This run uses the IHP SG13G2 PDK with a modified .lib file. The gates' delay, capacitance and power values were changed, so the results differ from those of the original IHP SG13G2. The other PDK files (.lef, .gds, wire RC) are unchanged.

## src/rtl/traffic_mode_controller_if.sv

```systemverilog
// Signal bundle between the mode controller and its environment (buttons,
// config sub-module candidates, mode enables and committed times).
interface traffic_mode_controller_if #(
  parameter int TIME_W = 7
);
  logic              buttonChangeMode;
  logic              buttonConfig;
  logic [TIME_W-1:0] greenTimeModified;
  logic [TIME_W-1:0] yellowTimeModified;
  logic [TIME_W-1:0] redTimeModified;
  logic [2:0]        enable;
  logic [TIME_W-1:0] greenTime;
  logic [TIME_W-1:0] yellowTime;
  logic [TIME_W-1:0] redTime;
  logic              modeEntry;
  logic              configSaved;
  logic              configError;
  logic [1:0]        stateDbg;

  // No valid/ready handshake here: buttons are raw asynchronous levels, the
  // candidate times are plain levels sampled during the one COMMIT cycle, and
  // modeEntry/configSaved/configError are single-cycle strobes with no back-pressure.
  modport master (
    output buttonChangeMode, buttonConfig,
    output greenTimeModified, yellowTimeModified, redTimeModified,
    input  enable, greenTime, yellowTime, redTime,
    input  modeEntry, configSaved, configError, stateDbg
  );

  modport slave (
    input  buttonChangeMode, buttonConfig,
    input  greenTimeModified, yellowTimeModified, redTimeModified,
    output enable, greenTime, yellowTime, redTime,
    output modeEntry, configSaved, configError, stateDbg
  );
endinterface

```

## src/rtl/traffic_mode_controller.sv

```systemverilog
// Mode sequencer: synchronizes and debounces the two mode buttons, then runs
// the AUTO/MANUAL/CONFIG/COMMIT machine that owns the committed light times.
module traffic_mode_controller #(
  parameter int SYNC_STAGES     = 2,
  parameter int DEBOUNCE_CYCLES = 4,
  parameter int TIME_W          = 7,
  parameter int GREEN_DEF       = 30,
  parameter int YELLOW_DEF      = 5,
  parameter int RED_DEF         = 35,
  parameter int MIN_TIME        = 1,
  parameter int MAX_TIME        = 99
) (
  input logic                     clk,
  input logic                     reset,
  traffic_mode_controller_if.slave bus
);

  localparam int              CNT_W    = $clog2(DEBOUNCE_CYCLES + 1);
  localparam logic [CNT_W-1:0] CNT_LAST = CNT_W'(DEBOUNCE_CYCLES - 1);

  localparam logic [2:0] EN_AUTO   = 3'b100;
  localparam logic [2:0] EN_CONFIG = 3'b010;
  localparam logic [2:0] EN_MANUAL = 3'b001;

  typedef enum logic [1:0] {
    AUTO   = 2'd0,
    MANUAL = 2'd1,
    CONFIG = 2'd2,
    COMMIT = 2'd3
  } state_t;

  // Button index 0 = change-mode, 1 = config.
  logic [1:0]             rawButtons;
  logic [SYNC_STAGES-1:0] syncChain [2];
  logic [CNT_W-1:0]       stableCnt [2];
  logic [1:0]             level;
  logic [1:0]             pressEv;

  assign rawButtons = {bus.buttonConfig, bus.buttonChangeMode};

  // The press event is registered on the same edge the debounced level rises,
  // so press-to-event latency is SYNC_STAGES + DEBOUNCE_CYCLES.
  always_ff @(posedge clk or negedge reset) begin
    if (!reset) begin
      for (int b = 0; b < 2; b++) begin
        syncChain[b] <= '0;
        stableCnt[b] <= '0;
      end
      level   <= '0;
      pressEv <= '0;
    end else begin
      for (int b = 0; b < 2; b++) begin
        syncChain[b] <= (syncChain[b] << 1) | SYNC_STAGES'(rawButtons[b]);
        if (syncChain[b][SYNC_STAGES-1] != level[b]) begin
          if (stableCnt[b] == CNT_LAST) begin
            level[b]     <= syncChain[b][SYNC_STAGES-1];
            pressEv[b]   <= syncChain[b][SYNC_STAGES-1];
            stableCnt[b] <= '0;
          end else begin
            stableCnt[b] <= stableCnt[b] + CNT_W'(1);
            pressEv[b]   <= 1'b0;
          end
        end else begin
          stableCnt[b] <= '0;
          pressEv[b]   <= 1'b0;
        end
      end
    end
  end

  logic modeEv;
  logic cfgEv;

  // A simultaneous change-mode press suppresses the config press outright.
  assign modeEv = pressEv[0];
  assign cfgEv  = pressEv[1] & ~pressEv[0];

  function automatic logic inRange(input logic [TIME_W-1:0] t);
    return (t >= TIME_W'(MIN_TIME)) && (t <= TIME_W'(MAX_TIME));
  endfunction

  logic [TIME_W:0] candSum;
  logic            candOk;

  assign candSum = {1'b0, bus.greenTimeModified} + {1'b0, bus.yellowTimeModified};
  assign candOk  = inRange(bus.greenTimeModified)
                && inRange(bus.yellowTimeModified)
                && inRange(bus.redTimeModified)
                && ({1'b0, bus.redTimeModified} == candSum);

  state_t            state;
  logic [2:0]        enableR;
  logic [TIME_W-1:0] greenR;
  logic [TIME_W-1:0] yellowR;
  logic [TIME_W-1:0] redR;
  logic              modeEntryR;
  logic              configSavedR;
  logic              configErrorR;

  always_ff @(posedge clk or negedge reset) begin
    if (!reset) begin
      state        <= AUTO;
      enableR      <= EN_AUTO;
      greenR       <= TIME_W'(GREEN_DEF);
      yellowR      <= TIME_W'(YELLOW_DEF);
      redR         <= TIME_W'(RED_DEF);
      modeEntryR   <= 1'b0;
      configSavedR <= 1'b0;
      configErrorR <= 1'b0;
    end else begin
      modeEntryR   <= 1'b0;
      configSavedR <= 1'b0;
      configErrorR <= 1'b0;
      case (state)
        AUTO: begin
          if (modeEv) begin
            state      <= MANUAL;
            enableR    <= EN_MANUAL;
            modeEntryR <= 1'b1;
          end else if (cfgEv) begin
            state      <= CONFIG;
            enableR    <= EN_CONFIG;
            modeEntryR <= 1'b1;
          end
        end
        MANUAL: begin
          if (modeEv) begin
            state      <= AUTO;
            enableR    <= EN_AUTO;
            modeEntryR <= 1'b1;
          end
        end
        CONFIG: begin
          if (cfgEv) begin
            state <= COMMIT;
          end
        end
        COMMIT: begin
          // enable stays at CONFIG for this cycle; only an accepted commit leaves.
          if (candOk) begin
            greenR       <= bus.greenTimeModified;
            yellowR      <= bus.yellowTimeModified;
            redR         <= bus.redTimeModified;
            configSavedR <= 1'b1;
            state        <= AUTO;
            enableR      <= EN_AUTO;
            modeEntryR   <= 1'b1;
          end else begin
            configErrorR <= 1'b1;
            state        <= CONFIG;
          end
        end
      endcase
    end
  end

  assign bus.enable      = enableR;
  assign bus.greenTime   = greenR;
  assign bus.yellowTime  = yellowR;
  assign bus.redTime     = redR;
  assign bus.modeEntry   = modeEntryR;
  assign bus.configSaved = configSavedR;
  assign bus.configError = configErrorR;
  assign bus.stateDbg    = state;

endmodule

```

## src/flat_wrapper.sv

```systemverilog
// flat-port wrapper written by rule: the top's interface ports become plain ports
module traffic_mode_controller_flat 
#(
  parameter int SYNC_STAGES     = 2,
  parameter int DEBOUNCE_CYCLES = 4,
  parameter int TIME_W          = 7,
  parameter int GREEN_DEF       = 30,
  parameter int YELLOW_DEF      = 5,
  parameter int RED_DEF         = 35,
  parameter int MIN_TIME        = 1,
  parameter int MAX_TIME        = 99
)
  (clk, reset, bus_buttonChangeMode, bus_buttonConfig, bus_greenTimeModified, bus_yellowTimeModified, bus_redTimeModified, bus_enable, bus_greenTime, bus_yellowTime, bus_redTime, bus_modeEntry, bus_configSaved, bus_configError, bus_stateDbg);
  traffic_mode_controller_if #(.TIME_W(TIME_W)) bus_i ();
  input logic clk;
  input logic reset;
  input wire logic [$bits(bus_i.buttonChangeMode)-1:0] bus_buttonChangeMode;
  input wire logic [$bits(bus_i.buttonConfig)-1:0] bus_buttonConfig;
  input wire logic [$bits(bus_i.greenTimeModified)-1:0] bus_greenTimeModified;
  input wire logic [$bits(bus_i.yellowTimeModified)-1:0] bus_yellowTimeModified;
  input wire logic [$bits(bus_i.redTimeModified)-1:0] bus_redTimeModified;
  output wire logic [$bits(bus_i.enable)-1:0] bus_enable;
  output wire logic [$bits(bus_i.greenTime)-1:0] bus_greenTime;
  output wire logic [$bits(bus_i.yellowTime)-1:0] bus_yellowTime;
  output wire logic [$bits(bus_i.redTime)-1:0] bus_redTime;
  output wire logic [$bits(bus_i.modeEntry)-1:0] bus_modeEntry;
  output wire logic [$bits(bus_i.configSaved)-1:0] bus_configSaved;
  output wire logic [$bits(bus_i.configError)-1:0] bus_configError;
  output wire logic [$bits(bus_i.stateDbg)-1:0] bus_stateDbg;
  assign bus_i.buttonChangeMode = bus_buttonChangeMode;
  assign bus_i.buttonConfig = bus_buttonConfig;
  assign bus_i.greenTimeModified = bus_greenTimeModified;
  assign bus_i.yellowTimeModified = bus_yellowTimeModified;
  assign bus_i.redTimeModified = bus_redTimeModified;
  assign bus_enable = bus_i.enable;
  assign bus_greenTime = bus_i.greenTime;
  assign bus_yellowTime = bus_i.yellowTime;
  assign bus_redTime = bus_i.redTime;
  assign bus_modeEntry = bus_i.modeEntry;
  assign bus_configSaved = bus_i.configSaved;
  assign bus_configError = bus_i.configError;
  assign bus_stateDbg = bus_i.stateDbg;
  traffic_mode_controller #(.SYNC_STAGES(SYNC_STAGES), .DEBOUNCE_CYCLES(DEBOUNCE_CYCLES), .TIME_W(TIME_W), .GREEN_DEF(GREEN_DEF), .YELLOW_DEF(YELLOW_DEF), .RED_DEF(RED_DEF), .MIN_TIME(MIN_TIME), .MAX_TIME(MAX_TIME)) u_core (.clk(clk), .reset(reset), .bus(bus_i));
endmodule
```

## config.mk

```make
export PLATFORM = ihp-sg13g2
export DESIGN_NAME = traffic_mode_controller_flat
export DESIGN_NICKNAME = d
export VERILOG_FILES = /design/src/rtl/traffic_mode_controller_if.sv /design/src/rtl/traffic_mode_controller.sv /design/src/flat_wrapper.sv
export SDC_FILE = /design/constraint.sdc
export NUM_CORES = 1
export LEC_CHECK = 0
export ABC_AREA = 1
export BUFFER_PORTS_ARGS = -buffer_cell sg13g2_buf_2
export CAP_MARGIN = 40
export CORE_MARGIN = 20
export CORE_UTILIZATION = 50
export DETAILED_ROUTE_END_ITERATION = 7
export GPL_ROUTABILITY_DRIVEN = 0
export LIB_FILES = /design/modified/sg13g2_stdcell_typ_1p20V_25C.lib
export PLACE_DENSITY = 0.76
export SLEW_MARGIN = 10
export SYNTH_ARGS = -nofsm -noshare
export SYNTH_HDL_FRONTEND = slang
export SYNTH_SLANG_ARGS = --single-unit
```

## constraint.sdc

```tcl
create_clock -name clk -period 1.5 [get_ports clk]
set_clock_uncertainty 0.05 [all_clocks]
set_input_delay 0 -clock clk [delete_from_list [all_inputs] [get_ports clk]]
set_output_delay 0 -clock clk [all_outputs]
set_load 0.1 [all_outputs]
```

## ihp-sg13g2_excerpts/config.mk

```make
# Excerpt of ihp-sg13g2/config.mk
# The design's config.mk overrides what is set with ?=.
export DONT_USE_CELLS += \
sg13g2_lgcp_1 \
sg13g2_sighold \
sg13g2_slgcp_1 \
sg13g2_dfrbp_2
export CORE_MARGIN ?= 17.5
export PLACE_DENSITY ?= 0.65
export MIN_ROUTING_LAYER    ?= Metal2
export MAX_ROUTING_LAYER    ?= Metal5
```

## ihp-sg13g2_excerpts/tech.lef

```lef
# Excerpt of ihp-sg13g2/lef/sg13g2_tech.lef
LAYER Metal2
  TYPE ROUTING ;
  DIRECTION VERTICAL ;
  PITCH 0.48 ;
  WIDTH 0.20 ;
END Metal2
LAYER Metal3
  TYPE ROUTING ;
  DIRECTION HORIZONTAL ;
  PITCH 0.42 ;
  WIDTH 0.20 ;
END Metal3
LAYER Metal4
  TYPE ROUTING ;
  DIRECTION VERTICAL ;
  PITCH 0.48 ;
  WIDTH 0.20 ;
END Metal4
LAYER Metal5
  TYPE ROUTING ;
  DIRECTION HORIZONTAL ;
  PITCH 0.42 ;
  WIDTH 0.20 ;
END Metal5
# Excerpt of ihp-sg13g2/lef/sg13g2_stdcell.lef
SITE CoreSite
  CLASS CORE ;
  SIZE 0.48 BY 3.78 ;
END CoreSite
```

## ihp-sg13g2_excerpts/setRC.tcl

```tcl
# Excerpt of ihp-sg13g2/setRC.tcl
# kohm/um and pF/um, for estimates until the routed wires are extracted.
set_layer_rc -layer Metal2 -resistance 2.53519E-03 -capacitance 1.69121E-04
set_layer_rc -layer Metal3 -resistance 1.54329E-03 -capacitance 1.82832E-04
set_layer_rc -layer Metal4 -resistance 6.31424E-04 -capacitance 1.66454E-04
set_layer_rc -layer Metal5 -resistance 6.84051E-04 -capacitance 8.57431E-05
set_wire_rc -signal -resistance 2.07259E-03 -capacitance 1.73072E-04
set_wire_rc -clock -resistance 2.48603E-03 -capacitance 1.44812E-04
```

## ihp-sg13g2_excerpts/modified/cells.lib

```liberty
/* modified .lib (not the original values) */
/* Excerpt of the modified library that the flow read. It holds, for a selection of cell families,
   the type with the most instances after synthesis of run 1. Some cells of the worst setup path
   after synthesis of run 1 are included. Some of that path's arcs have their delay table, with only
   the index points near the path's slews and loads. Where several tables fit an arc's edges, the
   slowest sets its delay; tables that set no delay on this path are left out. The other tables are
   samples, cut to their first index points. Everything else is left out. */
/* /design/modified/sg13g2_stdcell_typ_1p20V_25C.lib (modified) */
library (sg13g2_stdcell_typ_1p20V_25C) {
  delay_model : table_lookup;
  capacitive_load_unit (1,pf);
  leakage_power_unit : "1pW";
  time_unit : "1ns";
  voltage_unit : "1V";
  nom_voltage : 1.2;
  power_lut_template (POWER_7x7ds1) {
    variable_1 : input_transition_time;
    variable_2 : total_output_net_capacitance;
  }
  lu_table_template (TIMING_DELAY_7x7ds1) {
    variable_1 : input_net_transition;
    variable_2 : total_output_net_capacitance;
  }
  power_lut_template (passive_POWER_7x1ds1) {
    variable_1 : input_transition_time;
  }
  cell (sg13g2_a21oi_1) {
    area : 9.072;
    cell_leakage_power : 61.8176;
    pin (Y) {
      direction : "output";
      function : "!((A1*A2)+B1)";
      max_capacitance : 0.3;
    }
    pin (A1) {
      direction : "input";
      capacitance : 0.00244128;
    }
    pin (A2) {
      direction : "input";
      capacitance : 0.00247009;
    }
    pin (B1) {
      direction : "input";
      capacitance : 0.00233141;
    }
  }
  cell (sg13g2_a21oi_2) {
    area : 14.5152;
    pin (Y) {
      direction : "output";
      function : "!((A1*A2)+B1)";
      max_capacitance : 0.6;
      timing () {
        related_pin : "A2";
        timing_sense : negative_unate;
        timing_type : combinational;
        cell_fall (TIMING_DELAY_7x7ds1) {
          index_1 ("0.0966, 0.174");
          index_2 ("0.001, 0.0468");
          values ( \
            "0.0645785, 0.164793", \
            "0.0814384, 0.195125" \
          );
        }
      }
    }
    pin (A1) {
      direction : "input";
      capacitance : 0.00470856;
    }
    pin (A2) {
      direction : "input";
      capacitance : 0.00492503;
    }
    pin (B1) {
      direction : "input";
      capacitance : 0.00456849;
    }
  }
  cell (sg13g2_and3_1) {
    area : 12.7008;
    cell_leakage_power : 80.6641;
    pin (X) {
      direction : "output";
      function : "(A*B*C)";
      max_capacitance : 0.3;
      timing () {
        related_pin : "A";
        timing_sense : positive_unate;
        timing_type : combinational;
        cell_rise (TIMING_DELAY_7x7ds1) {
          index_1 ("0.0186, 0.0966, 0.174");
          index_2 ("0.001, 0.0234, 0.039");
          values ( \
            "0.0961934, 0.177094, 0.224134", \
            "0.130219, 0.211665, 0.259014", \
            "0.154988, 0.238077, 0.285449" \
          );
        }
      }
    }
    pin (A) {
      direction : "input";
      capacitance : 0.00240893;
    }
    pin (B) {
      direction : "input";
      capacitance : 0.00238869;
    }
    pin (C) {
      direction : "input";
      capacitance : 0.00239636;
    }
  }
  cell (sg13g2_buf_4) {
    area : 14.5152;
    cell_leakage_power : 290.124;
    pin (X) {
      direction : "output";
      function : "A";
      max_capacitance : 1.2;
      timing () {
        related_pin : "A";
        timing_sense : positive_unate;
        timing_type : combinational;
        cell_fall (TIMING_DELAY_7x7ds1) {
          index_1 ("0.0966, 0.174");
          index_2 ("0.001, 0.0936");
          values ( \
            "0.123808, 0.204668", \
            "0.154411, 0.237858" \
          );
        }
      }
    }
    pin (A) {
      direction : "input";
      capacitance : 0.00392428;
    }
  }
  cell (sg13g2_dfrbpq_1) {
    area : 48.9888;
    cell_leakage_power : 541.147;
    pin (Q) {
      direction : "output";
      function : "IQ";
      max_capacitance : 0.3;
      timing () {
        related_pin : "CLK";
        timing_sense : non_unate;
        timing_type : rising_edge;
        cell_rise (TIMING_DELAY_7x7ds1) {
          index_1 ("0.0186, 0.0966, 0.174");
          index_2 ("0.001, 0.0234");
          values ( \
            "0.146933, 0.208263", \
            "0.18225, 0.24412", \
            "0.206379, 0.268135" \
          );
        }
      }
    }
    pin (CLK) {
      direction : "input";
      capacitance : 0.0025758;
      internal_power () {
        rise_power (passive_POWER_7x1ds1) {
          index_1 ("0.0186, 0.0966");
          values ( \
            "0.00994212, 0.00959445" \
          );
        }
      }
    }
    pin (D) {
      direction : "input";
      capacitance : 0.00132025;
    }
    pin (RESET_B) {
      direction : "input";
      capacitance : 0.00473059;
    }
    ff (IQ,IQN) {
      clear : "RESET_B'";
      clocked_on : "CLK";
      next_state : "D";
    }
  }
  cell (sg13g2_inv_1) {
    area : 5.4432;
    cell_leakage_power : 31.5016;
    pin (Y) {
      direction : "output";
      function : "!(A)";
      max_capacitance : 0.3;
      timing () {
        related_pin : "A";
        timing_sense : negative_unate;
        timing_type : combinational;
        cell_fall (TIMING_DELAY_7x7ds1) {
          index_1 ("0.0186, 0.0966");
          index_2 ("0.001, 0.0234");
          values ( \
            "0.0198838, 0.0721482", \
            "0.0396842, 0.11785" \
          );
        }
      }
      internal_power () {
        related_pin : "A";
        rise_power (POWER_7x7ds1) {
          index_1 ("0.0186, 0.0966");
          index_2 ("0.001, 0.0234, 0.039");
          values ( \
            "0.00159429, 0.00205016, 0.00204389", \
            "0.00159382, 0.00179639, 0.00187689" \
          );
        }
      }
    }
    pin (A) {
      direction : "input";
      capacitance : 0.00309685;
    }
  }
  cell (sg13g2_nand2_1) {
    area : 7.2576;
    cell_leakage_power : 83.683;
    pin (Y) {
      direction : "output";
      function : "!(A*B)";
      max_capacitance : 0.3;
      timing () {
        related_pin : "A";
        timing_sense : negative_unate;
        timing_type : combinational;
        cell_fall (TIMING_DELAY_7x7ds1) {
          index_1 ("0.0186, 0.0966");
          index_2 ("0.001, 0.0234, 0.039");
          values ( \
            "0.0364807, 0.150212, 0.227338", \
            "0.0640468, 0.200375, 0.278514" \
          );
        }
      }
    }
    pin (A) {
      direction : "input";
      capacitance : 0.00337654;
    }
    pin (B) {
      direction : "input";
      capacitance : 0.0034844;
    }
  }
  cell (sg13g2_nor2_1) {
    area : 7.2576;
    cell_leakage_power : 67.168;
    pin (Y) {
      direction : "output";
      function : "!(A+B)";
      max_capacitance : 0.3;
    }
    pin (A) {
      direction : "input";
      capacitance : 0.00297987;
    }
    pin (B) {
      direction : "input";
      capacitance : 0.00286068;
    }
  }
  cell (sg13g2_nor2_2) {
    area : 10.8864;
    pin (Y) {
      direction : "output";
      function : "!(A+B)";
      max_capacitance : 0.3;
      timing () {
        related_pin : "A";
        timing_sense : negative_unate;
        timing_type : combinational;
        cell_rise (TIMING_DELAY_7x7ds1) {
          index_1 ("0.0186, 0.0966");
          index_2 ("0.001, 0.0234");
          values ( \
            "0.0401825, 0.108327", \
            "0.0639827, 0.139636" \
          );
        }
      }
    }
    pin (A) {
      direction : "input";
      capacitance : 0.00568725;
    }
    pin (B) {
      direction : "input";
      capacitance : 0.00549223;
    }
  }
  cell (sg13g2_o21ai_1) {
    area : 9.072;
    cell_leakage_power : 65.8528;
    pin (Y) {
      direction : "output";
      function : "!((A1+A2)*B1)";
      max_capacitance : 0.3;
      timing () {
        related_pin : "B1";
        timing_sense : negative_unate;
        timing_type : combinational;
        when : "(!A1 * A2)";
        cell_fall (TIMING_DELAY_7x7ds1) {
          index_1 ("0.0186, 0.0966, 0.174");
          index_2 ("0.001, 0.0234");
          values ( \
            "0.0228994, 0.0940658", \
            "0.038489, 0.123679", \
            "0.0467674, 0.148994" \
          );
        }
      }
      internal_power () {
        related_pin : "B1";
        rise_power (POWER_7x7ds1) {
          index_1 ("0.0186, 0.0966");
          index_2 ("0.001, 0.0234, 0.039");
          values ( \
            "0.00212315, 0.002767, 0.00275744", \
            "0.00193088, 0.00247109, 0.00251995" \
          );
        }
      }
    }
    pin (A1) {
      direction : "input";
      capacitance : 0.00337155;
    }
    pin (A2) {
      direction : "input";
      capacitance : 0.0033406;
    }
    pin (B1) {
      direction : "input";
      capacitance : 0.00320963;
    }
  }
  cell (sg13g2_xor2_1) {
    area : 14.5152;
    cell_leakage_power : 194.058;
    pin (X) {
      direction : "output";
      function : "(A^B)";
      max_capacitance : 0.3;
      timing () {
        related_pin : "A";
        timing_sense : non_unate;
        timing_type : combinational;
        cell_rise (TIMING_DELAY_7x7ds1) {
          index_1 ("0.0186, 0.0966, 0.174");
          index_2 ("0.001, 0.0234, 0.039");
          values ( \
            "0.0698842, 0.226894, 0.334429", \
            "0.103934, 0.266283, 0.374168", \
            "0.124771, 0.29944, 0.408228" \
          );
        }
      }
    }
    pin (A) {
      direction : "input";
      capacitance : 0.00654961;
    }
    pin (B) {
      direction : "input";
      capacitance : 0.0058546;
    }
  }
}
```

(results with the modified .lib)
Yosys cells after proc, flatten, opt, wreduce, memory -nomap -nowiden
Cells that the tools add are included. W data, S select, Z words.

Output and inout bits: 29. Register bits after elaboration: 43. Logic and storage cells: 80.

Muxes and demuxes: 27. Eq/ne operators: 12. Magnitude comparators: 6. Reductions and logical operators: 13. Bitwise gates (word level): 4. $add $sub $neg: 3.

Operators with widths (count): $mux W3 (8); $ge A7 B1 Y1 const B (3); $le A7 B7 Y1 const B (3); $mux W1 (11); $mux W2 (5); $pmux W3 S3 (1); $add A7 B7 Y8 (1); $eq A7 B8 Y1 (1); $pmux W2 S4 (1); $add A3 B1 Y3 const B (2); $eq A3 B2 Y1 const B (2); $logic_and A1 B1 Y1 (6); $ne A2 B1 Y1 const B (3); $reduce_and A2 Y1 (3); $eq A2 B2 Y1 const B (2); $or A2 B1 Y2 (2); $reduce_and A4 Y1 (1); $ne A3 B1 Y1 const B (1); $pmux W1 S3 (1); $reduce_and A3 Y1 (1); $reduce_bool A3 Y1 (1); $eq A2 B1 Y1 const B (1); $logic_not A2 Y1 (1); $ne A1 B1 Y1 (2); other kinds (2) (2).

Longest topological paths before layout
Gate-level depths: netlist of run 1.

Word-level depth: 7. Depth in mapped cells: 17. Depth with buffers taken out: 16.

Least setup slack after synthesis of run 1
OpenSTA, ideal clock, no wires.

Path kind: input-to-reg. From: input port bus_greenTimeModified[2]. To: register u_core.greenR[5] (netlist: u_core.bus.greenTime[5]). Arrival: 1.206 ns. Path slack: 0.131 ns. Path buffers: 1. Stages on the path: 17. Setup time: 0.113 ns. Cells stage by stage: inv_1 -> nor2_1 -> nor2_1 -> a21oi_2 -> o21ai_1 -> inv_1 -> nor2_2 -> nor2_1 -> nand2_1 -> nand2_1 -> nor2_1 -> nor2_1 -> nor2_2 -> nand2_2 -> buf_4 -> nand2_1 -> o21ai_1.

Word-level cells in the longest chain between the ends: 6. Elaborated cells on any way between the ends: 9. Classes of those cells: add/sub (1); order compare (2); eq/ne (1); reduce/logical (5).

RTL lines: from (decl) (line flat_wrapper.sv:19) `input wire logic [$bits(bus_i.greenTimeModified)-1:0] bus_greenTimeModified;`; branches (longest 4 deep; another with $add A7 B7 Y8); $logic_and A1 B1 Y1 * (line traffic_mode_controller.sv:89) `&& ({1'b0, bus.redTimeModified} == candSum);`; $reduce_and A2 Y1 (no source line) *; to (signal assigned) (line traffic_mode_controller.sv:104) `greenR <= TIME_W'(GREEN_DEF);`; to (signal assigned) (line traffic_mode_controller.sv:141) `greenR <= bus.greenTimeModified;`; to (decl) (line traffic_mode_controller.sv:93) `logic [TIME_W-1:0] greenR;`.

Every way passes the cells marked *. A chain may end at the register's enable or synchronous reset.

Final worst setup path of run 1
From: input port bus_redTimeModified[3]. To: register u_core.redR[4] (netlist: u_core.bus.redTime[4]).

Word-level cells in the longest chain between the ends: 5. Elaborated cells on any way between the ends: 7. Classes of those cells: order compare (2); eq/ne (1); reduce/logical (4).

RTL lines: from (decl) (line flat_wrapper.sv:21) `input wire logic [$bits(bus_i.redTimeModified)-1:0] bus_redTimeModified;`; $ge A7 B1 Y1 / $le A7 B7 Y1 (equally long branches) (line traffic_mode_controller.sv:79) `return (t >= TIME_W'(MIN_TIME)) && (t <= TIME_W'(MAX_TIME));`; $logic_and A1 B1 Y1 (line traffic_mode_controller.sv:79); $logic_and A1 B1 Y1 (line traffic_mode_controller.sv:88) `&& inRange(bus.redTimeModified)`; $logic_and A1 B1 Y1 * (line traffic_mode_controller.sv:89); $reduce_and A2 Y1 (no source line) *; to (signal assigned) (line traffic_mode_controller.sv:106) `redR <= TIME_W'(RED_DEF);`; to (signal assigned) (line traffic_mode_controller.sv:143) `redR <= bus.redTimeModified;`; to (decl) (line traffic_mode_controller.sv:95) `logic [TIME_W-1:0] redR;`.

Every way passes the cells marked *; elsewhere a longest branch is shown, timed or not.

Use of the excerpt's cells after synthesis of run 1
Instances and area: inv_1 (count 63, area 342.9 sq um); o21ai_1 (count 49, area 444.5 sq um); nor2_1 (count 44, area 319.3 sq um); dfrbpq_1 (count 43, area 2106.5 sq um); nand2_1 (count 38, area 275.8 sq um); a21oi_1 (count 13, area 117.9 sq um); buf_4 (count 4, area 58.1 sq um); xor2_1 (count 2, area 29.0 sq um); nor2_2 (count 2, area 21.8 sq um); a21oi_2 (count 1, area 14.5 sq um); and3_1 (count 1, area 12.7 sq um); types not in the excerpt (6) (count 23, area 219.5 sq um); total (count 283, area 3962.6 sq um).

Slew, load and delay along the worst setup path after synthesis of run 1
OpenSTA, ideal clock, no wires.

Path kind: input-to-reg. Input arrival: 0.0000 ns.

Arc by arc: inv_1 (arc A to Y, transitions fall to rise, input slew 0.0000 ns, fanout 1, output load 0.0030 pF, arc delay 0.0211 ns); nor2_1 (arc A to Y, transitions rise to fall, input slew 0.0165 ns, fanout 2, output load 0.0072 pF, arc delay 0.0394 ns); nor2_1 (arc B to Y, transitions fall to rise, input slew 0.0331 ns, fanout 3, output load 0.0116 pF, arc delay 0.1054 ns); a21oi_2 (arc A2 to Y, transitions rise to fall, input slew 0.1163 ns, fanout 3, output load 0.0093 pF, arc delay 0.0876 ns); o21ai_1 (arc A2 to Y, transitions fall to rise, input slew 0.0574 ns, fanout 3, output load 0.0090 pF, arc delay 0.0981 ns); inv_1 (arc A to Y, transitions rise to fall, input slew 0.0960 ns, fanout 2, output load 0.0081 pF, arc delay 0.0644 ns); nor2_2 (arc B to Y, transitions fall to rise, input slew 0.0453 ns, fanout 4, output load 0.0135 pF, arc delay 0.0804 ns); nor2_1 (arc B to Y, transitions rise to fall, input slew 0.0783 ns, fanout 1, output load 0.0033 pF, arc delay 0.0465 ns); nand2_1 (arc A to Y, transitions fall to rise, input slew 0.0423 ns, fanout 2, output load 0.0058 pF, arc delay 0.0537 ns); nand2_1 (arc A to Y, transitions rise to fall, input slew 0.0507 ns, fanout 1, output load 0.0028 pF, arc delay 0.0576 ns); nor2_1 (arc B to Y, transitions fall to rise, input slew 0.0420 ns, fanout 1, output load 0.0029 pF, arc delay 0.0551 ns); nor2_1 (arc B to Y, transitions rise to fall, input slew 0.0485 ns, fanout 2, output load 0.0090 pF, arc delay 0.0530 ns); nor2_2 (arc A to Y, transitions fall to rise, input slew 0.0449 ns, fanout 2, output load 0.0102 pF, arc delay 0.0772 ns); nand2_2 (arc A to Y, transitions rise to fall, input slew 0.0664 ns, fanout 7, output load 0.0250 pF, arc delay 0.1210 ns); buf_4 (arc A to X, transitions fall to fall, input slew 0.1153 ns, fanout 10, output load 0.0333 pF, arc delay 0.1596 ns); nand2_1 (arc A to Y, transitions fall to rise, input slew 0.0530 ns, fanout 1, output load 0.0033 pF, arc delay 0.0478 ns); o21ai_1 (arc B1 to Y, transitions rise to fall, input slew 0.0893 ns, fanout 1, output load 0.0013 pF, arc delay 0.0383 ns).

Arrival: 1.2061 ns. Required time: 1.3373 ns. Path slack: 0.1312 ns.

(results with the modified .lib)
==> impl_metrics.json, run 1 <==
{
  "max_slew_margin_pct": 88.87,
  "insertion_delay_ns": 0.28,
  "drt_first_pass_iters": 4,
  "antenna_found_initial": 0,
  "fmax_mhz": 720.5,
  "taps": 0,
  "die_area_um2": 16650,
  "areaGrowthSynthToFinish_pct": 33.24,
  "netlist_instances": 283,
  "cts_sinks": 43,
  "cts_tree": "done",
  "hpwl_mm": 6.000,
  "rows": 22,
  "port_buffers": 53,
  "clockBufferDepth": 2,
  "synth_comb_area_leader": "simple AND/OR/NAND/NOR gates",
  "cts_max_level": 3,
  "syn-num-nets": 308,
  "setup.worst_path.class": "input port to flip-flop",
  "drtIter0Drc": 129,
  "dp.cells": 366,
  "dieWidth_um": 129.0,
  "post-route-min-period_ns": 1.388,
  "ys_ff_latch": 43,
  "path_clk_slew_ns": 0.05,
  "drv_cap": 0,
  "min_path_type": "input port to flip-flop",
  "die_h_um": 129.0,
  "grt_pass1_wl_mm": 12.68,
  "syn_avg_cell_area_um2": 14.00,
  "viasPerCell": 5.086,
  "synthTopCellsByArea": "dfrbpq_1 (53%), o21ai_1 (11%), inv_1 (8.7%)",
  "worst-path-max-fanout": 5,
  "totalWireLength_mm": 7.772,
  "wl_per_cell_um": 19.14,
  "yosysTopAreaCellShare_pct": 53.16,
  "cts_root_buf": "buf_4",
  "synth-compound-area-share_pct": 14.56,
  "worstMarginPinSlew_ns": 0.2792,
  "peakVddDrop_v": 0.004445,
  "grt.overflow.total": 0,
  "seqCellArea_um2": 2107,
  "worstSetupStartpointType": "input port",
  "drcViolationCount": 0,
  "ys_seq_area_share_pct": 53.16,
  "status": "finished, final reports clean",
  "cp_data_required_time_ns": 1.63,
  "start_util_pct": 53.66,
  "yosysTopAreaCell": "dfrbpq_1",
  "final_util_pct": 71.50,
  "finalPower_w": 0.002873,
  "grt_max_degree": 9,
  "nNetsFinal": 428,
  "syn_area_um2": 3963,
  "synthMuxAreaShare_pct": 0,
  "hold_viol": 0,
  "p_per_area_nw_per_um2": 544.2,
  "drv_fanout": 0,
  "yosysWarningCount": 1,
  "post-route-period-util_pct": 92.53,
  "grt_usage_pct": 6.835,
  "drv_slew": 0,
  "drive_above_1_share_pct": 20.94,
  "setup-violations-final": 0,
  "synth_cell_types": 17,
  "cp.arrival_ns": 1.52,
  "grt_pass1_vias": 2117,
  "cts_buffers": 9,
  "nFillCells": 361,
  "finalNonFillerCells": 406,
  "route.antenna.remaining_nets": 0,
  "core_um2": 7385,
  "synth-simple-area-share_pct": 21.06,
  "power_leakage_nw": 121.0,
  "synth_xor_area_share_pct": 1.099,
  "end_kind": "flip-flop",
  "antenna_cells": 0,
  "multiInputGateArea_um2": 1455,
  "vias": 2065,
  "io_pins": 54
}
path summary, 6_finish.rpt:
path                                               start                       to  slack, ns  depth (start not counted)
max in group asynchronous                          reset  u_core.bus.greenTime[0]       0.49                          4
worst max-delay path              bus_redTimeModified[3]    u_core.bus.redTime[4]       0.11                         15
worst min register to register       u_core.syncChain[2]      u_core.syncChain[3]       0.14                          0
worst max register to register    u_core.bus.stateDbg[0]    u_core.bus.redTime[4]       0.35                          7
worst min-delay path            bus_greenTimeModified[2]  u_core.bus.greenTime[2]       0.03                          4
min in group asynchronous                          reset      u_core.syncChain[2]       0.35                          2
cells in the mapped netlist:
| cell type | n |
|---|---|
| a21oi_2 | 1 |
| nor3_1 | 7 |
| buf_4 | 4 |
| dfrbpq_1 | 43 |
| nand2_1 | 38 |
| nor2b_1 | 9 |
| nand2_2 | 2 |
| nor4_1 | 1 |
| nand3_1 | 3 |
| o21ai_1 | 49 |
| a21oi_1 | 13 |
| and3_1 | 1 |
| nor2_1 | 44 |
| xor2_1 | 2 |
| nor2_2 | 2 |
| inv_1 | 63 |
| xnor2_1 | 1 |
critical path, stage by stage:
cell           delay (ns)
buf_2                0.07
dlygate4sd3_1        0.45
inv_1                0.05
nor3_1               0.11
nor2_1               0.06
nor2_1               0.07
o21ai_1              0.04
nor2b_1              0.06
o21ai_1              0.07
nor2_2               0.10
nand2_2              0.10
buf_2                0.13
buf_2                0.12
nand2_1              0.05
o21ai_1              0.04
logic make-up after synthesis:
| group | after synthesis |
|---|---|
| buffers and inverters | 67 |
| XOR/XNOR | 3 |
| AO/OA/AOI/OAI | 63 |
| flip-flops | 43 |
| AND/OR/NAND/NOR | 107 |
power breakdown:
group	total, W	switching (W)	internal (W)
registers	0.00163	0.0000557	0.00157
clock network	0.000550	0.000245	0.000305
logic	0.000698	0.000464	0.000233
layout make-up:
type / instances / share of cell area (%)
Clock buffer: 14 / 3.333
Multi-Input combinational cell: 173 / 27.56
Timing Repair Buffer: 113 / 22.71
Inverter: 63 / 6.495
Sequential cell: 43 / 39.90
what timing repair did:
item,in CTS,in global routing
hold buffers,23,0
endpoints found under the hold margin,25,0
endpoints found under the setup margin,0,19
setup buffers,0,3
gates resized for setup,0,2
cells in the final DEF (no fill, tap or decap):
cell / netlist / layout
and3_1: 1 / 1
buf_1: 0 / 24
nor4_1: 1 / 1
o21ai_1: 49 / 49
nand3_1: 3 / 3
nand2_1: 38 / 38
nor2b_1: 9 / 9
buf_4: 4 / 13
xor2_1: 2 / 2
dfrbpq_1: 43 / 43
a21oi_1: 13 / 13
buf_2: 0 / 65
inv_1: 63 / 63
nand2_2: 2 / 2
dlygate4sd3_1: 0 / 23
nor2_2: 2 / 2
nor3_1: 7 / 7
a21oi_2: 1 / 1
xnor2_1: 1 / 1
buf_8: 0 / 2
nor2_1: 44 / 44
through the flow:
| stage | setup TNS, ns | cell area [µm²] | setup slack, ns | hold slack, ns |
|---|---|---|---|---|
| 6_report | 0 | 5280 | 0.1121 | 0.03168 |
| 5_1_grt | -0.03696 | 5280 | -0.01247 | 0.02150 |
| 4_1_cts | 0 | 5220 | 0.1236 | 0.005924 |
| 3_5_place_dp | -2.305 | 4668 | -0.1249 | 0.05265 |
| 3_3_place_gp | -0.6885 | 4668 | -0.04322 | 0.05340 |
| 2_1_floorplan | 0 | 3963 | 0.1312 | -0.01970 |
state kept, by name (all words and copies together), names as in the netlist:
register                cells
u_core.bus.greenTime        7
u_core.bus.redTime          7
u_core.bus.yellowTime       7
u_core.stableCnt            6
u_core.syncChain            4
u_core.bus.enable           3
u_core.bus.stateDbg         2
u_core.level                2
u_core.pressEv              2
u_core.bus.configError      1
u_core.bus.configSaved      1
u_core.bus.modeEntry        1
routing by layer:
| metal | vias to the layer above | GRT usage [%] | wire length (µm) |
|---|---|---|---|
| Metal2 | 887 | 17.68 | 4359 |
| Metal1 | 1149 | - | - |
| Metal4 | 0 | 0 | 148 |
| Metal5 | - | 0 | 0 |
| Metal3 | 29 | 10.51 | 3264 |
(Power assumes the default switching activity.)
==> run 2, diff against run 1 <==
- CORE_UTILIZATION: 50 -> 45
- PLACE_DENSITY: 0.76 -> 0.69
- REMOVE_ABC_BUFFERS: unset -> 1
(results with the modified .lib)
==> run 2 against run 1 <==
Net effect: critical path depth unchanged; die area rose by 7.6%; flip-flop and latch count unchanged.
==> impl_metrics.json, run 2 (synthesis gave the netlist of run 1 again) <==
{
  "wl_metal3_mm": 3.236,
  "cts_setup_buffers": 0,
  "wl_per_cell_um": 18.60,
  "rsz0062_at_grt": "false",
  "taps": 0,
  "max_stage_delay_ns": 0.45,
  "whs_ns": 0.1315,
  "drtIter0Drc": 76,
  "nFillCells": 460,
  "cp.arrival_ns": 1.52,
  "totalWireLength_mm": 7.607,
  "hold_viol": 0,
  "status": "finished, final reports clean",
  "die_h_um": 133.8,
  "insertion_delay_ns": 0.30,
  "cts_tree": "done",
  "p_per_area_nw_per_um2": 541.3,
  "peakVddDrop_v": 0.003003,
  "setup-violations-final": 0,
  "drt-metal2-wl_mm": 4.196,
  "worstSetupStartpointType": "input port",
  "pwr-share-seq_pct": 56.8,
  "drive_above_1_share_pct": 19.80,
  "drt_first_pass_iters": 4,
  "viasPerCell": 4.890,
  "drv_fanout": 0,
  "setup.worst_path.class": "input port to flip-flop",
  "p_int_w": 0.002111,
  "finalPower_w": 0.002874,
  "end_kind": "flip-flop",
  "drcViolationCount": 0,
  "die_area_um2": 17910,
  "grt_pass1_vias": 2042,
  "route.antenna.remaining_nets": 0,
  "io_pins": 54,
  "grt_max_degree": 9,
  "swShare_pct": 26.53,
  "areaGrowthSynthToFinish_pct": 33.97,
  "dieWidth_um": 133.8,
  "cts_buffers": 9,
  "antenna_cells": 0,
  "fin_ws_ns": 0.1228,
  "rows": 24,
  "post-route-period-util_pct": 91.82,
  "power_frac_comb_pct": 24.1,
  "dr_wl_metal4_um": 174,
  "critPathMostFrequentCell": "o21ai_1",
  "grt.overflow.total": 0,
  "post-route-min-period_ns": 1.377,
  "switchingPower_w": 0.0007624,
  "cp_data_required_time_ns": 1.64,
  "fin_area_um2": 5309,
  "antenna_found_initial": 0,
  "final_common_cell": "inv_1",
  "setup_tns_ns": 0,
  "cpMaxStageDelayCell": "dlygate4sd3_1",
  "worstMarginPinSlew_ns": 0.2782,
  "power_frac_clock_pct": 19.2,
  "dp_slack_ns": -0.1492,
  "drv_slew": 0,
  "hpwl_mm": 5.970,
  "multiInputGateArea_um2": 1455,
  "fmax_mhz": 726.1,
  "cts_root_buf": "buf_4",
  "grt_usage_pct": 6.163,
  "core_um2": 8491,
  "clockBufferDepth": 2,
  "path_clk_slew_ns": 0.05,
  "power_leakage_nw": 160.9,
  "nNetsFinal": 431,
  "drv_cap": 0,
  "final_cell_mix": "inv_1 (63), buf_2 (60), o21ai_1 (49)",
  "path_cells": "buf_2 -> dlygate4sd3_1 -> inv_1 -> nor3_1 -> nor2_1 -> nor2_1 -> o21ai_1 -> nor2b_1 -> o21ai_1 -> nor2_2 -> nand2_2 -> buf_4 -> buf_2 -> nand2_1 -> o21ai_1",
  "worst-path-max-fanout": 7,
  "vias": 2000,
  "post_dp_cell_area_um2": 4741,
  "max_slew_margin_pct": 88.90,
  "grt_pass1_wl_mm": 12.12,
  "min_path_type": "input port to flip-flop",
  "seqCellArea_um2": 2107,
  "start_util_pct": 46.67,
  "cts_sinks": 43,
  "cts_max_level": 3,
  "port_buffers": 53
}
run 2: area by class of cell:
cell class,count,share of cell area (%)
inverters,63,6.459
clock buffers,14,3.315
flip-flops and latches,43,39.68
multi-input cells,173,27.41
repair buffers,116,23.14
run 2: what timing repair did:
| item | in CTS | in global routing |
|---|---|---|
| endpoints found under the hold margin | 27 | 0 |
| hold buffers | 24 | 0 |
| resized for setup | 0 | 0 |
run 2: worst max-delay path: cells and delay by family:
kind | cells | cell delay [ns]
buf+inv | 5 | 0.84
simple gates | 7 | 0.52
compound gates | 3 | 0.14
run 2: worst paths after layout:
path                                         from                      end  cells past startpoint  slack, ns
min in group asynchronous                   reset  u_core.bus.greenTime[2]                      2       0.37
max reg2reg                u_core.bus.stateDbg[0]  u_core.bus.greenTime[5]                      7       0.37
min reg2reg                   u_core.syncChain[2]      u_core.syncChain[3]                      0       0.13
min                        bus_redTimeModified[5]   u_core.bus.configError                      6       0.13
max in group asynchronous                   reset   u_core.bus.configSaved                      4       0.53
max                        bus_redTimeModified[3]  u_core.bus.greenTime[5]                     15       0.12
run 2: layer usage:
layer / part of all wire (%) / global-route usage [%] / vias to the layer above
Metal1: - / - / 1162
Metal5: 0 / 0 / -
Metal4: 2.3 / 0.1606 / 0
Metal2: 55 / 16.27 / 820
Metal3: 43 / 9.167 / 18
run 2: stage by stage:
step                util, %  cells
floorplan                 -    279
global placement      55.83    371
detailed placement    55.83    371
CTS                   62.52    409
global route          62.52    409
finish                62.52    409
run 2: power groups by stage:
stage          Sequential (W)  Combinational, W  Clock (W)
6_report              0.00163          0.000692   0.000551
5_1_grt               0.00164          0.000746   0.000611
4_1_cts               0.00163          0.000697   0.000567
3_5_place_dp          0.00165          0.000656          0
3_3_place_gp          0.00165          0.000643          0
2_1_floorplan         0.00183          0.000295          0
==> run 3, diff against run 2 <==
- CORE_UTILIZATION: 45 -> 54
- PLACE_DENSITY: 0.69 -> 0.81
(results with the modified .lib)
==> run 3 against run 2 <==
Net effect: combinational power is 2% higher; core utilization grew 17 points; count of clock-buffer cells in the layout unchanged; maximum frequency shrank 1.6%; clock power fell by 1%.
==> impl_metrics.json, run 3 (synthesis gave the netlist of run 1 again) <==
{
  "status": "finished, final reports clean",
  "start_util_pct": 58.43,
  "drt-metal2-wl_mm": 4.184,
  "finalNonFillerCells": 417,
  "grt_max_degree": 9,
  "drv_slew": 0,
  "fmax_mhz": 714.8,
  "grt_pass1_vias": 2001,
  "max_slew_margin_pct": 88.81,
  "die_area_um2": 15790,
  "rows": 21,
  "dp_slack_ns": -0.2992,
  "areaGrowthSynthToFinish_pct": 35.44,
  "drt_first_pass_iters": 4,
  "die_h_um": 125.7,
  "drtIter0Drc": 107,
  "drcViolationCount": 0,
  "final_util_pct": 79.13,
  "clockBufferDepth": 2,
  "viasPerCell": 5.031,
  "min_path_type": "flip-flop to flip-flop",
  "worstMarginPinSlew_ns": 0.2805,
  "drv_cap": 0,
  "worst-path-max-fanout": 8,
  "wl_per_cell_um": 18.59,
  "antenna_found_initial": 0,
  "cts_buffers": 9,
  "final_common_cell": "buf_2",
  "fin_ws_ns": 0.1010,
  "p_per_area_nw_per_um2": 536.1,
  "path_clk_slew_ns": 0.05,
  "whs_ns": 0.1368,
  "dp.cells": 377,
  "final_cell_mix": "buf_2 (64), inv_1 (63), o21ai_1 (49)",
  "port_buffers": 53,
  "cp_data_required_time_ns": 1.62,
  "grt_usage_pct": 6.907,
  "core_um2": 6782,
  "setup.worst_path.class": "input port to flip-flop",
  "worstSetupStartpointType": "input port",
  "nNetsFinal": 439,
  "drv_fanout": 0,
  "route.antenna.remaining_nets": 0,
  "cp.arrival_ns": 1.52,
  "io_pins": 54,
  "setup-violations-final": 0,
  "cts_max_level": 3,
  "dr_wl_metal4_um": 379,
  "peakVddDrop_v": 0.005390,
  "drive_above_1_share_pct": 20.38,
  "totalWireLength_mm": 7.752,
  "hold_viol": 0,
  "vias": 2098,
  "cts_sinks": 43,
  "hpwl_mm": 5.948,
  "grt_pass1_wl_mm": 12.03,
  "dieWidth_um": 125.7,
  "antenna_cells": 0,
  "cts_root_buf": "buf_4",
  "power_leakage_nw": 93.38,
  "end_kind": "flip-flop",
  "post-route-period-util_pct": 93.27,
  "post-route-min-period_ns": 1.399,
  "cts_tree": "done",
  "wl_metal3_mm": 3.188,
  "taps": 0,
  "grt.overflow.total": 0,
  "insertion_delay_ns": 0.29
}
run 3: cell count changes in the layout (fill, tap and decap cells not counted):
| cell | before | now |
|---|---|---|
| buf_1 | 30 | 36 |
| buf_2 | 60 | 64 |
| buf_4 | 14 | 12 |
| nor2_1 | 44 | 42 |
| nor2_2 | 2 | 4 |
run 3: path summary, 6_finish.rpt:
kind	from	end	slack, ns	depth (start not counted)
hold reg to reg	u_core.syncChain[0]	u_core.syncChain[1]	0.14	0
hold / removal	u_core.syncChain[0]	u_core.syncChain[1]	0.14	0
max in group asynchronous	reset	u_core.bus.yellowTime[1]	0.43	5
min in group asynchronous	reset	u_core.bus.redTime[5]	0.40	2
setup reg to reg	u_core.bus.stateDbg[0]	u_core.bus.greenTime[0]	0.29	7
setup / recovery	bus_greenTimeModified[2]	u_core.bus.redTime[2]	0.10	19
run 3: per-layer routing:
layer   vias up  GRT usage, %  share of wire [%]
Metal4        0             0                4.9
Metal2      867         18.81                 54
Metal1     1176             -                  -
Metal5        -             0                  0
Metal3       55         9.944                 41
run 3: critical path: stages:
cell     delay (ns)
buf_2          0.10
inv_1          0.04
nor2_1         0.12
nor2_2         0.07
a21oi_2        0.09
o21ai_1        0.06
inv_1          0.06
nor2_2         0.05
nor2_1         0.07
nand2_1        0.09
nand2_1        0.06
nor2_1         0.04
nor2_1         0.11
nor2_2         0.07
nand2_2        0.08
buf_4          0.14
buf_2          0.15
nand2_1        0.08
o21ai_1        0.04
run 3: what timing repair did:
action                                  CTS  global route
hold endpoints to repair                 24             0
gates resized for setup                   0             9
endpoints found under the setup margin    0            14
setup buffers                             0             2
hold buffers                             24             0
run 3: area by class of cell:
type / instances / area [µm²]
Clock buffer: 14 / 176.0
Fill cell: 300 / 1415
Inverter: 63 / 342.9
Multi-Input combinational cell: 173 / 1462
Sequential cell: 43 / 2107
Timing Repair Buffer: 124 / 1279
run 3: where the power goes:
group / switching [W] / internal [W]
clock: 0.000240 / 0.000305
sequential: 0.0000585 / 0.00157
combinational: 0.000463 / 0.000241
run 3: through the flow:
| stage | instance area (µm²) | total power (W) | setup TNS (ns) |
|---|---|---|---|
| 2_1_floorplan | 3905 | 0.002122 | -1.890 |
| 3_3_place_gp | 4719 | 0.002291 | -1.623 |
| 3_5_place_dp | 4748 | 0.002310 | -4.729 |
| 4_1_cts | 5316 | 0.002886 | 0 |
| 5_1_grt | 5367 | 0.002989 | -0.08650 |
| 6_report | 5367 | 0.002877 | 0 |
